$ cat src/rtl/flasher_seq_ctrl.sv
// LED bar sequencer: walks a bar level through a programmable table of waypoints
// at a prescaled rate. The flick button starts a run or kicks a descent back up.
module flasher_seq_ctrl #(
  parameter int LED_W = 16,
  parameter int LVL_W = 5,
  parameter int NSEG  = 8,
  parameter int IDX_W = 3,
  parameter int DIV_W = 8
) (
  input  logic             clk,
  input  logic             reset,
  input  logic             flick,
  input  logic             cfg_we,
  input  logic [IDX_W-1:0] cfg_addr,
  input  logic [LVL_W-1:0] cfg_data,
  input  logic [IDX_W:0]   cfg_len,
  input  logic [DIV_W-1:0] div,
  output logic             busy,
  output logic             done,
  output logic [IDX_W-1:0] seg_idx,
  output logic [LVL_W-1:0] level,
  output logic [LED_W-1:0] LED
);

  typedef enum logic {IDLE, RUN} state_t;

  state_t           state;
  logic             dir_up;
  logic             flick_q;
  logic [DIV_W-1:0] presc;
  logic [IDX_W:0]   len_r;
  logic [LVL_W-1:0] wp [NSEG];

  logic             fe;
  logic             tick;
  logic             kick;
  logic             last_seg;
  logic             reached;
  logic [LVL_W-1:0] tgt;
  logic [LVL_W-1:0] nxt_tgt;
  logic [LVL_W-1:0] step_lvl;
  logic [LVL_W-1:0] level_n;

  function automatic logic [LVL_W-1:0] wp_default(input int i);
    case (i)
      0:       wp_default = LVL_W'(16);
      1:       wp_default = LVL_W'(6);
      2:       wp_default = LVL_W'(11);
      4:       wp_default = LVL_W'(6);
      default: wp_default = '0;
    endcase
  endfunction

  function automatic logic [LVL_W-1:0] clamp_lvl(input logic [LVL_W-1:0] d);
    if (d > LVL_W'(LED_W)) return LVL_W'(LED_W);
    return d;
  endfunction

  function automatic logic [IDX_W:0] clamp_len(input logic [IDX_W:0] n);
    if (n == '0) return (IDX_W+1)'(1);
    if (n > (IDX_W+1)'(NSEG)) return (IDX_W+1)'(NSEG);
    return n;
  endfunction

  // Shifting all-ones by the level leaves exactly `level` low bits clear; a
  // full-scale level shifts everything out and yields an all-ones image.
  function automatic logic [LED_W-1:0] therm(input logic [LVL_W-1:0] lvl);
    return ~({LED_W{1'b1}} << lvl);
  endfunction

  always_comb begin
    fe       = flick & ~flick_q;
    tick     = (state == RUN) && (presc == div);
    tgt      = wp[seg_idx];
    nxt_tgt  = wp[seg_idx + IDX_W'(1)];
    last_seg = ({1'b0, seg_idx} == (len_r - (IDX_W+1)'(1)));
    kick     = (state == RUN) && fe && !dir_up && !last_seg && (seg_idx != '0);

    step_lvl = level;
    if (level != tgt) begin
      if (dir_up) step_lvl = level + LVL_W'(1);
      else        step_lvl = level - LVL_W'(1);
    end
    reached = (step_lvl == tgt);

    // Next level drives both the level register and its LED image so they align.
    level_n = level;
    if (state == IDLE) begin
      level_n = '0;
    end else if (tick && !kick) begin
      level_n = (reached && last_seg) ? '0 : step_lvl;
    end
  end

  always_ff @(posedge clk) begin
    if (reset) begin
      state   <= IDLE;
      dir_up  <= 1'b1;
      flick_q <= 1'b0;
      presc   <= '0;
      len_r   <= (IDX_W+1)'(1);
      seg_idx <= '0;
      level   <= '0;
      LED     <= '0;
      busy    <= 1'b0;
      done    <= 1'b0;
      for (int i = 0; i < NSEG; i++) wp[i] <= wp_default(i);
    end else begin
      flick_q <= flick;
      done    <= 1'b0;
      level   <= level_n;
      LED     <= therm(level_n);
      case (state)
        IDLE: begin
          if (cfg_we) wp[cfg_addr] <= clamp_lvl(cfg_data);
          if (fe) begin
            state   <= RUN;
            busy    <= 1'b1;
            seg_idx <= '0;
            presc   <= '0;
            dir_up  <= 1'b1;
            len_r   <= clamp_len(cfg_len);
          end
        end
        RUN: begin
          if (kick) begin
            seg_idx <= seg_idx - IDX_W'(1);
            dir_up  <= 1'b1;
            presc   <= '0;
          end else begin
            presc <= tick ? '0 : presc + DIV_W'(1);
            if (tick && reached) begin
              if (last_seg) begin
                state   <= IDLE;
                busy    <= 1'b0;
                done    <= 1'b1;
                seg_idx <= '0;
              end else begin
                seg_idx <= seg_idx + IDX_W'(1);
                dir_up  <= (nxt_tgt >= step_lvl);
              end
            end
          end
        end
        default: state <= IDLE;
      endcase
    end
  end

endmodule

$ cat config.mk
export PLATFORM = ihp-sg13g2
export DESIGN_NAME = flasher_seq_ctrl
export DESIGN_NICKNAME = d
export VERILOG_FILES = /design/src/rtl/flasher_seq_ctrl.sv
export SDC_FILE = /design/constraint.sdc
export NUM_CORES = 1
export LEC_CHECK = 0
export BUFFER_PORTS_ARGS = -buffer_cell sg13g2_buf_2
export CORE_ASPECT_RATIO = 0.9
export CORE_MARGIN = 20
export CORE_UTILIZATION = 40
export CTS_BUF_LIST = sg13g2_buf_4
export DETAILED_ROUTE_END_ITERATION = 8
export GPL_TIMING_DRIVEN = 0
export PLACE_DENSITY = 0.69
export SLEW_MARGIN = 0
export SYNTH_ARGS = -nofsm -noshare
export SYNTH_HDL_FRONTEND = slang
export SYNTH_SLANG_ARGS = --single-unit
$ cat constraint.sdc
create_clock -name clk -period 1.95 [get_ports clk]
set_input_delay 0.585 -clock clk [delete_from_list [all_inputs] [get_ports clk]]
set_output_delay 0.585 -clock clk [all_outputs]
set_load 0.01 [all_outputs]
After elaboration in Yosys (flattened, before gate mapping)
Memories as Yosys holds them, arrays and structs flattened. A register that Yosys moved wholly into a read port is not among the register bits.
Index checks and enable logic that the tools add are counted.
{"block": "classes", "addsub": 6, "order_cmp": 3, "bitwise": 5, "shifts": 1, "eq_ne": 10, "reduce_logical": 19, "muxes": 62}
{"operator": "$mux W5", "n": 11}
{"operator": "$mux W1", "n": 32}
{"operator": "$mux W8", "n": 3}
{"operator": "$mux W3", "n": 7}
{"operator": "$mux W4", "n": 4}
{"operator": "$not A16 Y16", "n": 1}
{"operator": "$pmux W8 S2", "n": 1}
{"operator": "$shl A16 B5 Y16 const A", "n": 1}
{"operator": "$add A8 B1 Y8 const B", "n": 1}
{"operator": "$eq A8 B8 Y1", "n": 1}
{"operator": "$logic_and A1 B1 Y1", "n": 8}
{"operator": "$pmux W1 S2", "n": 3}
{"operator": "$pmux W3 S2", "n": 1}
{"operator": "$add A5 B1 Y5 const B", "n": 1}
{"operator": "$eq A5 B5 Y1", "n": 1}
{"operator": "$ge A5 B5 Y1", "n": 1}
{"operator": "$gt A5 B5 Y1 const B", "n": 1}
{"operator": "$ne A5 B5 Y1", "n": 1}
{"operator": "$reduce_or A5 Y1", "n": 1}
{"operator": "$sub A5 B1 Y5 const B", "n": 1}
{"operator": "$eq A3 B4 Y1", "n": 1}
{"operator": "$gt A4 B4 Y1 const B", "n": 1}
{"operator": "$logic_not A4 Y1", "n": 1}
{"operator": "$ne A2 B1 Y1 const B", "n": 2}
{"operator": "other kinds (14)", "n": 20}
{"block": "word_totals", "n_memories": 1, "out_inout_bits": 26, "mem_bits_rw": 40, "elab_cells": 117, "reg_bits": 41, "inputBits": 24}
{"name": "wp", "depth": 8, "width": 5, "rd": 2, "rd_clocked_by_memory_dff": 1, "wr": 8, "line": "32", "rtl": "logic [LVL_W-1:0] wp [NSEG];"}

Longest topological paths before layout
Gate-level depths: netlist (run 1).
{"block": "depth", "word_depth": 12, "depth_mapped": 13, "mapped_depth_nobuf": 9}

Least setup slack after synthesis (run 1)
OpenSTA, ideal clock, no wires.
{"block": "synth_timing", "path_type": "in2reg", "start": "input div[0]", "end": "register LED[12]", "setup_time_ns": 0.128, "t_required_ns": 1.822, "t_arrival_ns": 1.856, "cell_stages": 11, "setup_slack_ns": -0.034, "n_path_buf": 2, "path_cell_list": "xor2_1 nor4_1 and4_1 o21ai_1 buf_4 a21oi_2 mux2_2 buf_2 nor2b_1 o21ai_1 a21oi_1"}
{"block": "synth_between", "elab_chain_len": 7}
{"element": "start: declaration", "line": "17", "rtl": "input logic [DIV_W-1:0] div,"}
{"element": "$eq A8 B8 Y1", "line": "73", "rtl": "tick = (state == RUN) && (presc == div);"}
{"element": "$logic_and A1 B1 Y1", "line": "73"}
{"element": "$logic_and A1 B1 Y1", "line": "90", "rtl": "end else if (tick && !kick) begin"}
{"element": "$mux W5", "line": "90"}
{"element": "$mux W5", "line": "88", "rtl": "if (state == IDLE) begin"}
{"element": "$shl A16 B5 Y16", "line": "68", "rtl": "return ~({LED_W{1'b1}} << lvl);"}
{"element": "$not A16 Y16", "line": "68"}
{"element": "end signal: assignment", "line": "112", "rtl": "LED <= therm(level_n);"}
{"element": "end: declaration", "line": "22", "rtl": "output logic [LED_W-1:0] LED"}
Every way passes these cells.
A chain may end at the register's enable or synchronous reset.

==> reports/results.ini, run 1 <==
[placed_design]
numPortBuffers=48
dp_hpwl_um=15500
routabilityCongestion=0.495
dp_slack_ps=-732

[grt]
grt_pass1_wl_um=31500
grt_antenna_before_repair=0
grt_max_degree=17
grt.overflow.total=0
grt_usage_pct=7.49
grt_pass1_vias=4745

[power]
switchingPower_mw=0.581
peakVddDrop_mv=7.29
pwr-share-comb_pct=8.4
share_seq_of_total_power_pct=69.4
power.density_nw_per_um2=290
clockPowerShare_pct=22.2
leakage_nw=749
p_sw_share_pct=17.4
p_int_mw=2.75

[cells_and_area]
final_nets=802
area_growth_pct=22.9
diodes=0
drive_above_1_share_pct=18.6

[route]
wl_metal2_um=10600
dr.pass1.iters=5
viasPerCell=5.98
first_iter_violations=308
vias=4715
metal4_length_um=969
metal3_length_um=9060
post-route-drc-count=0
avgRoutedWirePerCell_um=26.2
wl_um=20700
ant_nets=0

[logic_synthesis]
ys_ff_latch=83
netlist.area_leader.share_pct=43.5
synthFlopType=dfrbpq_1
synth.distinct_cells=37
yosysWarnings=1
netlist_instances=557
seq_area_frac_synth_pct=43.5
synth_top_area_cell=dfrbpq_1
synth_common_cells=dfrbpq_1, o21ai_1, nand2_1, a21oi_1, nor2_1
yosysMostFrequentCell=dfrbpq_1
synthesis.area_sq_um=9340
yosys-top-cells-area=dfrbpq_1, o21ai_1, mux4_1
syn_area_per_cell_sq_um=16.8

[timing]
slew_headroom_pct=89.0
postLayoutSetupSlackWorst_ps=-137
final_hold_viol_count=0
setup_viol_count_final=21
min_period_ps=2090
rsz0062_at_grt=true
whs_ps=310
fin_skew_ps=9.94
period_share_pct=107
slew_violations=0
fmax_mhz=479
drv_fanout=1
worst_slew_pin_slew_ps=276

[clock_network]
clkLatencyLatePin_ps=300
hold_buffers=0
cts_buffers=17
clk_path_buf_depth=2
htree_num_levels=4
cts_tree=done
clk_pin_slew_ps=50
clock-sinks=83
cts_root_buffer=buf_4

[outcome]
status=finished with violations
failed_checks=max-fanout violations, negative setup slack

[die]
design.die.area_sq_um=37200
fp.dieW_um=201
well_tap_count=0
num_rows=37
core_sq_um=22500
start_util_pct=41.5
ios=50
die_h_um=185

[job]
max-cap-violations=0

[min_path]
min_path_type=reg -> reg

[critical_path]
arrival_ps=2260
crit_fanout=8
required_ps=2120
worst-setup-path-type=reg -> reg
crit_path_start_kind=flip-flop
critPathCaptureType=flip-flop

final timing paths:
path         depth (start not counted)       from  slack, ps       end
max                                 16  flip-flop       -140   LED[10]
min                                  2   wp[3][3]        310  wp[3][3]
max reg2reg                         16  flip-flop       -140   LED[10]
min reg2reg                          2   wp[3][3]        310  wp[3][3]
critical path, cell delays in order, from the launching register on:
cell and delay [ps]:
dfrbpq_2 220, buf_16 90, buf_16 70, buf_16 70
mux2_1 160, mux4_1 250, buf_1 100, xor2_1 80
nand4_1 120, buf_2 120, nor3_2 110, nor2_2 90
or3_1 170, buf_8 90, nand3_1 40, buf_2 110
a21oi_1 70
cells by family after synthesis:
logic type,Yosys count,synth area share (%)
and+or+nand+nor,213,20.5
AOI/OAI and AO/OA,115,11.6
DFF,83,43.5
buffers and inverters,71,7.62
muxes,42,11.7
xor gates and xnor gates,32,4.97
other,1,0.0777
stage by stage:
| stage | total power [mW] | TNS [ps] | std cells | utilization [%] | cell area (sq um) |
|---|---|---|---|---|---|
| after CTS | 3.33 | -553 | 779 | 50.3 | 11300 |
| after global placement | 2.57 | -3870 | 687 | 46.2 | 10400 |
| after global routing | 3.45 | -4080 | 789 | 51.1 | 11500 |
| after detailed placement | 2.59 | -18570 | 714 | 47.0 | 10600 |
| after floorplan | 2.51 | 0 | 639 | - | 9940 |
| final | 3.33 | -1750 | 789 | 51.1 | 11500 |
layout make-up:
| type | count | area [sq um] |
|---|---|---|
| Buffer | 42 | 548 |
| Clock buffer | 17 | 247 |
| Clock inverter | 13 | 70.8 |
| Fill cell | 1284 | 11000 |
| Inverter | 25 | 142 |
| Multi-Input combinational cell | 402 | 4660 |
| Sequential cell | 83 | 4070 |
| Tie cell | 83 | 602 |
| Timing Repair Buffer | 124 | 1150 |
sequential cells by signal, indices dropped and copies added (netlist names), named ones only:
| register | cells |
|---|---|
| wp | 40 |
| done | 1 |
| seg_idx | 3 |
| dir_up | 1 |
| flick_q | 1 |
| level | 5 |
| len_r | 4 |
| presc | 8 |
| busy | 1 |
| LED | 15 |
| state | 1 |
layout by cell type, fill, tap and decap left out, types with 3 or more instances in the layout:
cell      count
and4_1        4
buf_1        77
mux2_1       18
a221oi_1      4
nand2b_1      7
a22oi_1       4
nand4_1       6
a21oi_1      29
inv_1        35
dfrbpq_1     82
nor2_1       25
nor3_1       17
nor2b_1      13
buf_4        23
a21oi_2       7
nand3b_1      6
and2_1       11
nor4_1        3
mux2_2        8
or4_1         3
o21ai_1      70
mux4_1       16
buf_16        3
nand3_1      21
buf_8        13
or3_1         6
or2_1         5
and3_1        6
buf_2        67
nor2_2        7
xnor2_1      16
inv_2         3
nand2_2       8
nand2_1      58
tiehi        83
xor2_1       16
layer usage:
metal / global-route usage (%) / up-vias / share of wire [%]
Metal3: 12.2 / 173 / 44
Metal5: 0 / - / 0.044
Metal1: - / 2385 / -
Metal4: 0 / 2 / 4.7
Metal2: 18.4 / 2155 / 51
power groups by stage:
stage               clock network, mW  registers [mW]  logic (mW)
floorplan                           0            2.34       0.172
global placement                    0            2.34       0.232
detailed placement                  0            2.34       0.248
CTS                             0.764            2.31       0.258
global route                    0.831            2.31       0.306
finish                          0.740            2.31       0.280
timing repair:
action,4_1_cts,5_1_grt
pin swaps,20,28
setup buffers,39,18
endpoints found under the setup margin,37,36
gates resized for setup,23,27
No activity file was read; power rests on OpenSTA's default activity.
==> run 2: changes to the inputs <==
Settings changed: CORE_ASPECT_RATIO 0.9 to default.
==> reports/results.ini, run 2 (synthesis gave the netlist of run 1 again) <==
[outcome]
status=finished with violations  ; unchanged
failed_checks=max-fanout violations, negative setup slack  ; unchanged

[critical_path]
critPathCaptureType=flip-flop  ; unchanged
r2r-end=dir_up  ; was LED[10]
crit_fanout=7  ; was 8
r2r_setup_slack_ps=-80  ; was -140 ps
worst-setup-path-type=reg -> reg  ; unchanged
r2r_cells=14  ; was 16
required_ps=2130  ; was 2120 ps
crit_path_start_kind=flip-flop  ; unchanged
arrival_ps=2210  ; was 2260 ps

[grt]
grt.overflow.total=0  ; unchanged
grt_max_degree=17  ; unchanged
grt_usage_pct=7.21  ; was 7.49%
grt_pass1_wl_um=30400  ; was 31500 um
grt_pass1_vias=4588  ; was 4745
grt_antenna_before_repair=0  ; unchanged

[timing]
slew_violations=0  ; unchanged
final_hold_viol_count=0  ; unchanged
drv_fanout=1  ; unchanged
rsz0062_at_grt=true  ; unchanged
fmax_mhz=493  ; was 479 MHz
setup_viol_count_final=20  ; was 21
min_period_ps=2030  ; was 2090 ps
fin_skew_ps=17.9  ; was 9.94 ps
slew_headroom_pct=89.2  ; was 89.0%
period_share_pct=104  ; was 107%
worst_slew_pin_slew_ps=271  ; was 276 ps
tns_ps=-870  ; was -1750 ps
postLayoutSetupSlackWorst_ps=-78.1  ; was -137 ps
whs_ps=316  ; was 310 ps

[placed_design]
placed_area_sq_um=10600  ; unchanged
numPortBuffers=48  ; unchanged
routabilityCongestion=0.486  ; was 0.495
dp_hpwl_um=15200  ; was 15500 um

[die]
fp.dieW_um=193  ; was 201 um
core_sq_um=22400  ; was 22500 sq um
design.die.area_sq_um=37200  ; about the same
ios=50  ; unchanged
well_tap_count=0  ; unchanged
num_rows=39  ; was 37
start_util_pct=41.6  ; was 41.5%
die_h_um=193  ; was 185 um

[clock_network]
clkLatencyLatePin_ps=310  ; was 300 ps
clk_path_buf_depth=2  ; unchanged
hold_buffers=0  ; unchanged
cts_buffers=17  ; unchanged
cts_root_buffer=buf_4  ; unchanged
htree_num_levels=4  ; unchanged
clk_pin_slew_ps=50  ; about the same
clock-sinks=83  ; unchanged
cts_tree=done  ; unchanged

[power]
peakVddDrop_mv=3.47  ; was 7.29 mV
power_mw=3.33  ; about the same
power.density_nw_per_um2=292  ; was 290 nW/um^2
leakage_nw=742  ; was 749 nW

[cells_and_area]
design_area_sq_um=11400  ; was 11500 sq um
layout_commonest_cell=buf_1  ; was tiehi
reg_top3=wp (40), LED (15), presc (8)  ; unchanged
largest_reg_flops=40  ; unchanged
area_growth_pct=22.3  ; was 22.9%
drive_above_1_share_pct=16.9  ; was 18.6%
diodes=0  ; unchanged
final_nets=805  ; was 802
final_cell_mix=buf_1, tiehi, dfrbpq_1  ; was tiehi, dfrbpq_1, buf_1
regMostFlops=wp  ; unchanged
fin_util_pct=50.9  ; was 51.1%

[route]
first_iter_violations=206  ; was 308
vias=4577  ; was 4715
post-route-drc-count=0  ; unchanged
viasPerCell=5.78  ; was 5.98
wl_um=19600  ; was 20700 um
ant_nets=0  ; unchanged
dr.pass1.iters=4  ; was 5
avgRoutedWirePerCell_um=24.8  ; was 26.2 um

[min_path]
hold_start=busy  ; was wp[3][3]
min_path_type=reg -> reg  ; unchanged
hold_path_depth=2  ; unchanged
min_to=busy  ; was wp[3][3]

[job]
max-cap-violations=0  ; unchanged

## run 2: worst max-delay path by stage
stage / endpoint / startpoint / cells after the start / slack (ps)
2_1_floorplan: LED[12] / flick / 12 / 20
5_1_grt: LED[10] / flip-flop / 13 / -200
3_3_place_gp: LED[6] / flick / 12 / -290
3_5_place_dp: LED[6] / flip-flop / 14 / -710
6_report: dir_up / flip-flop / 14 / -80
4_1_cts: LED[10] / flip-flop / 15 / -30
## run 2: stage by stage
stage	cells	worst slack (ps)
floorplan	639	16.5
global placement	687	-285
detailed placement	714	-714
CTS	785	-33.8
global route	792	-199
finish	792	-78.1
## run 2: cell type report
class / count / area, sq um
clock inverters: 13 / 70.8
flip-flops and latches: 83 / 4070
inverters: 25 / 136
repair buffers: 127 / 1130
fillers: 1304 / 11000
tie cells: 83 / 602
multi-input cells: 402 / 4640
plain buffers: 42 / 524
clock buffers: 17 / 247
## run 2: layer usage
layer	wire length [um]	vias to the layer above	global-route usage, %
Metal4	868	0	0.145
Metal5	0	-	0
Metal1	-	2386	-
Metal2	10800	2057	19.1
Metal3	7950	134	10.6
## run 2: where the power goes
part / switching [mW] / internal, mW
Sequential: 0.0138 / 2.30
Clock: 0.414 / 0.338
Combinational: 0.155 / 0.110
Total: 0.582 / 2.75
## run 2: worst max-delay path: stages, from the launching register on
cell,delay [ps]
dfrbpq_2,220
buf_16,90
buf_16,70
buf_2,80
mux2_1,160
mux4_1,200
xnor2_1,140
and4_1,210
buf_8,90
buf_1,70
mux2_2,170
a21oi_1,110
a21oi_1,90
o21ai_1,100
o21ai_1,110
## run 2: repair_timing
action	in CTS	in global routing
gates resized for setup	19	14
pin swaps	39	29
endpoints found under the setup margin	30	30
setup buffers	45	11
cloned	0	0
==> run 3: changes to the inputs <==
Settings changed: BUFFER_PORTS_ARGS -buffer_cell sg13g2_buf_2 to -buffer_cell sg13g2_buf_4, CTS_CLUSTER_DIAMETER from default to 40.
==> reports/results.ini, run 3 (synthesis gave the netlist of run 1 again) <==
[grt]
grt-busiest-layer=Metal2  ; unchanged
grt.overflow.total=0  ; unchanged
grt_max_degree=17  ; unchanged
grt_pass1_vias=4474  ; was 4588
grt_usage_pct=7.14  ; was 7.21%
globalRoutemetal2Util_pct=19.5  ; was 19.1%
grt_pass1_wl_um=30100  ; was 30400 um
grt_util_metal3_pct=10.1  ; was 10.6%
grt_antenna_before_repair=0  ; unchanged
use_metal4_pct=0.158  ; was 0.145%

[placed_design]
dp_slack_ps=-692  ; was -714 ps
numPortBuffers=48  ; unchanged
placed_area_sq_um=10800  ; was 10600 sq um
routabilityCongestion=0.485  ; was 0.486
dp.cells=714  ; unchanged
dp_hpwl_um=15400  ; was 15200 um

[cells_and_area]
largest_reg_flops=40  ; unchanged
diodes=0  ; unchanged
regMostFlops=wp  ; unchanged
area_growth_pct=24.2  ; was 22.3%
fin_cells=780  ; was 792
final_nets=793  ; was 805
reg_top3=wp (40), LED (15), presc (8)  ; unchanged
final_cell_mix=tiehi, dfrbpq_1, buf_1  ; was buf_1, tiehi, dfrbpq_1
layout_commonest_cell=tiehi  ; was buf_1
drive_above_1_share_pct=16.3  ; was 16.9%
design_area_sq_um=11600  ; was 11400 sq um
fill_cells=1261  ; was 1304

[critical_path]
arrival_ps=2240  ; was 2210 ps
crit_fanout=8  ; was 7
required_ps=2130  ; about the same
crit_path_start_kind=flip-flop  ; unchanged
worst-setup-path-type=reg -> reg  ; unchanged
r2r_cells=15  ; was 14
r2r-end=seg_idx[1]  ; was dir_up
critPathCaptureType=flip-flop  ; unchanged
r2r_setup_slack_ps=-110  ; was -80 ps

[die]
design.die.area_sq_um=37200  ; unchanged
fp.dieW_um=193  ; unchanged
die_h_um=193  ; unchanged
num_rows=39  ; unchanged
core_sq_um=22400  ; unchanged
well_tap_count=0  ; unchanged
ios=50  ; unchanged
start_util_pct=41.6  ; unchanged

[min_path]
min_to=wp[1][3]  ; was busy
min_path_type=reg -> reg  ; unchanged
hold_start=wp[1][3]  ; was busy
hold_path_depth=2  ; unchanged

[outcome]
status=finished with violations  ; unchanged
failed_checks=max-fanout violations, negative setup slack  ; unchanged

[timing]
slew_violations=0  ; unchanged
setup_viol_count_final=23  ; was 20
postLayoutSetupSlackWorst_ps=-109  ; was -78.1 ps
drv_fanout=1  ; unchanged
worst_slew_pin_slew_ps=273  ; was 271 ps
tns_ps=-1280  ; was -870 ps
period_share_pct=106  ; was 104%
fmax_mhz=486  ; was 493 MHz
rsz0062_at_grt=true  ; unchanged
final_hold_viol_count=0  ; unchanged
slew_headroom_pct=89.1  ; was 89.2%
min_period_ps=2060  ; was 2030 ps
fin_skew_ps=6.88  ; was 17.9 ps

[route]
post-route-drc-count=0  ; unchanged
viasPerCell=5.86  ; was 5.78
dr.pass1.iters=5  ; was 4
avgRoutedWirePerCell_um=24.8  ; about the same
ant_nets=0  ; unchanged
wl_um=19400  ; was 19600 um
vias=4574  ; was 4577
first_iter_violations=279  ; was 206

[clock_network]
clk_pin_slew_ps=50  ; about the same
clk_path_buf_depth=2  ; unchanged
clock-sinks=83  ; unchanged
cts_root_buffer=buf_4  ; unchanged
cts_buffers=17  ; unchanged
htree_num_levels=4  ; unchanged
clkLatencyLatePin_ps=300  ; was 310 ps
cts_tree=done  ; unchanged

[job]
max-cap-violations=0  ; unchanged

[power]
power_mw=3.33  ; about the same
leakage_nw=744  ; was 742 nW
peakVddDrop_mv=6.69  ; was 3.47 mV
power.density_nw_per_um2=287  ; was 292 nW/um^2

## run 3: changes by cell type in the layout (fill, tap and decap cells not counted), sizes merged
| cell | change |
|---|---|
| buf | -12 |
## run 3: routing by layer
| metal | routed length, um | share of wire [%] |
|---|---|---|
| Metal4 | 817 | 4.2 |
| Metal5 | 0 | 0 |
| Metal3 | 7690 | 40 |
| Metal2 | 10900 | 56 |
## run 3: final cells by class
cell class,instances,area (sq um),area share (%)
Clock buffer,17,247,2.13
Multi-Input combinational cell,402,4620,39.8
Inverter,25,136,1.17
Clock inverter,13,70.8,0.610
Sequential cell,83,4070,35.1
Buffer,42,524,4.52
Tie cell,83,602,5.19
Timing Repair Buffer,115,1330,11.5
## run 3: timing repair
action | 4_1_cts | 5_1_grt
endpoints found under the hold margin | 0 | 0
hold buffers | 0 | 0
pin swaps | 24 | 24
endpoints found under the setup margin | 30 | 27
setup buffers | 23 | 19
resized for setup | 25 | 12
## run 3: per-stage QoR
stage | utilization [%] | hold WS (ps)
global placement | 47.4 | 287
finish | 51.7 | 313
floorplan | - | 276
global route | 51.7 | 325
detailed placement | 48.3 | 297
CTS | 51.0 | 311
## run 3: how the worst max path moves through the flow
| stage | from | end | slack, ps | cells past startpoint |
|---|---|---|---|---|
| floorplan | flick | LED[12] | 20 | 12 |
| global placement | flick | LED[6] | -300 | 12 |
| detailed placement | flip-flop | LED[6] | -690 | 14 |
| CTS | flip-flop | LED[9] | -80 | 13 |
| global route | flip-flop | LED[12] | -220 | 16 |
| finish | flip-flop | seg_idx[1] | -110 | 15 |
## run 3: worst max-delay path, cell delays in order (launching register included)
cell and delay, ps:
dfrbpq_2 220, buf_16 90, buf_16 70, buf_16 70
mux2_1 160, mux4_1 260, xnor2_1 120, nand4_1 200
buf_1 130, nor2_2 90, nor2_2 70, buf_1 80
or4_1 160, nand4_1 60, buf_2 90, and2_1 90
## run 3: power by group
group	internal, mW	total [mW]	switching, mW
combinational	0.117	0.271	0.153
clock	0.338	0.740	0.401
sequential	2.30	2.31	0.0140
total	2.76	3.33	0.568
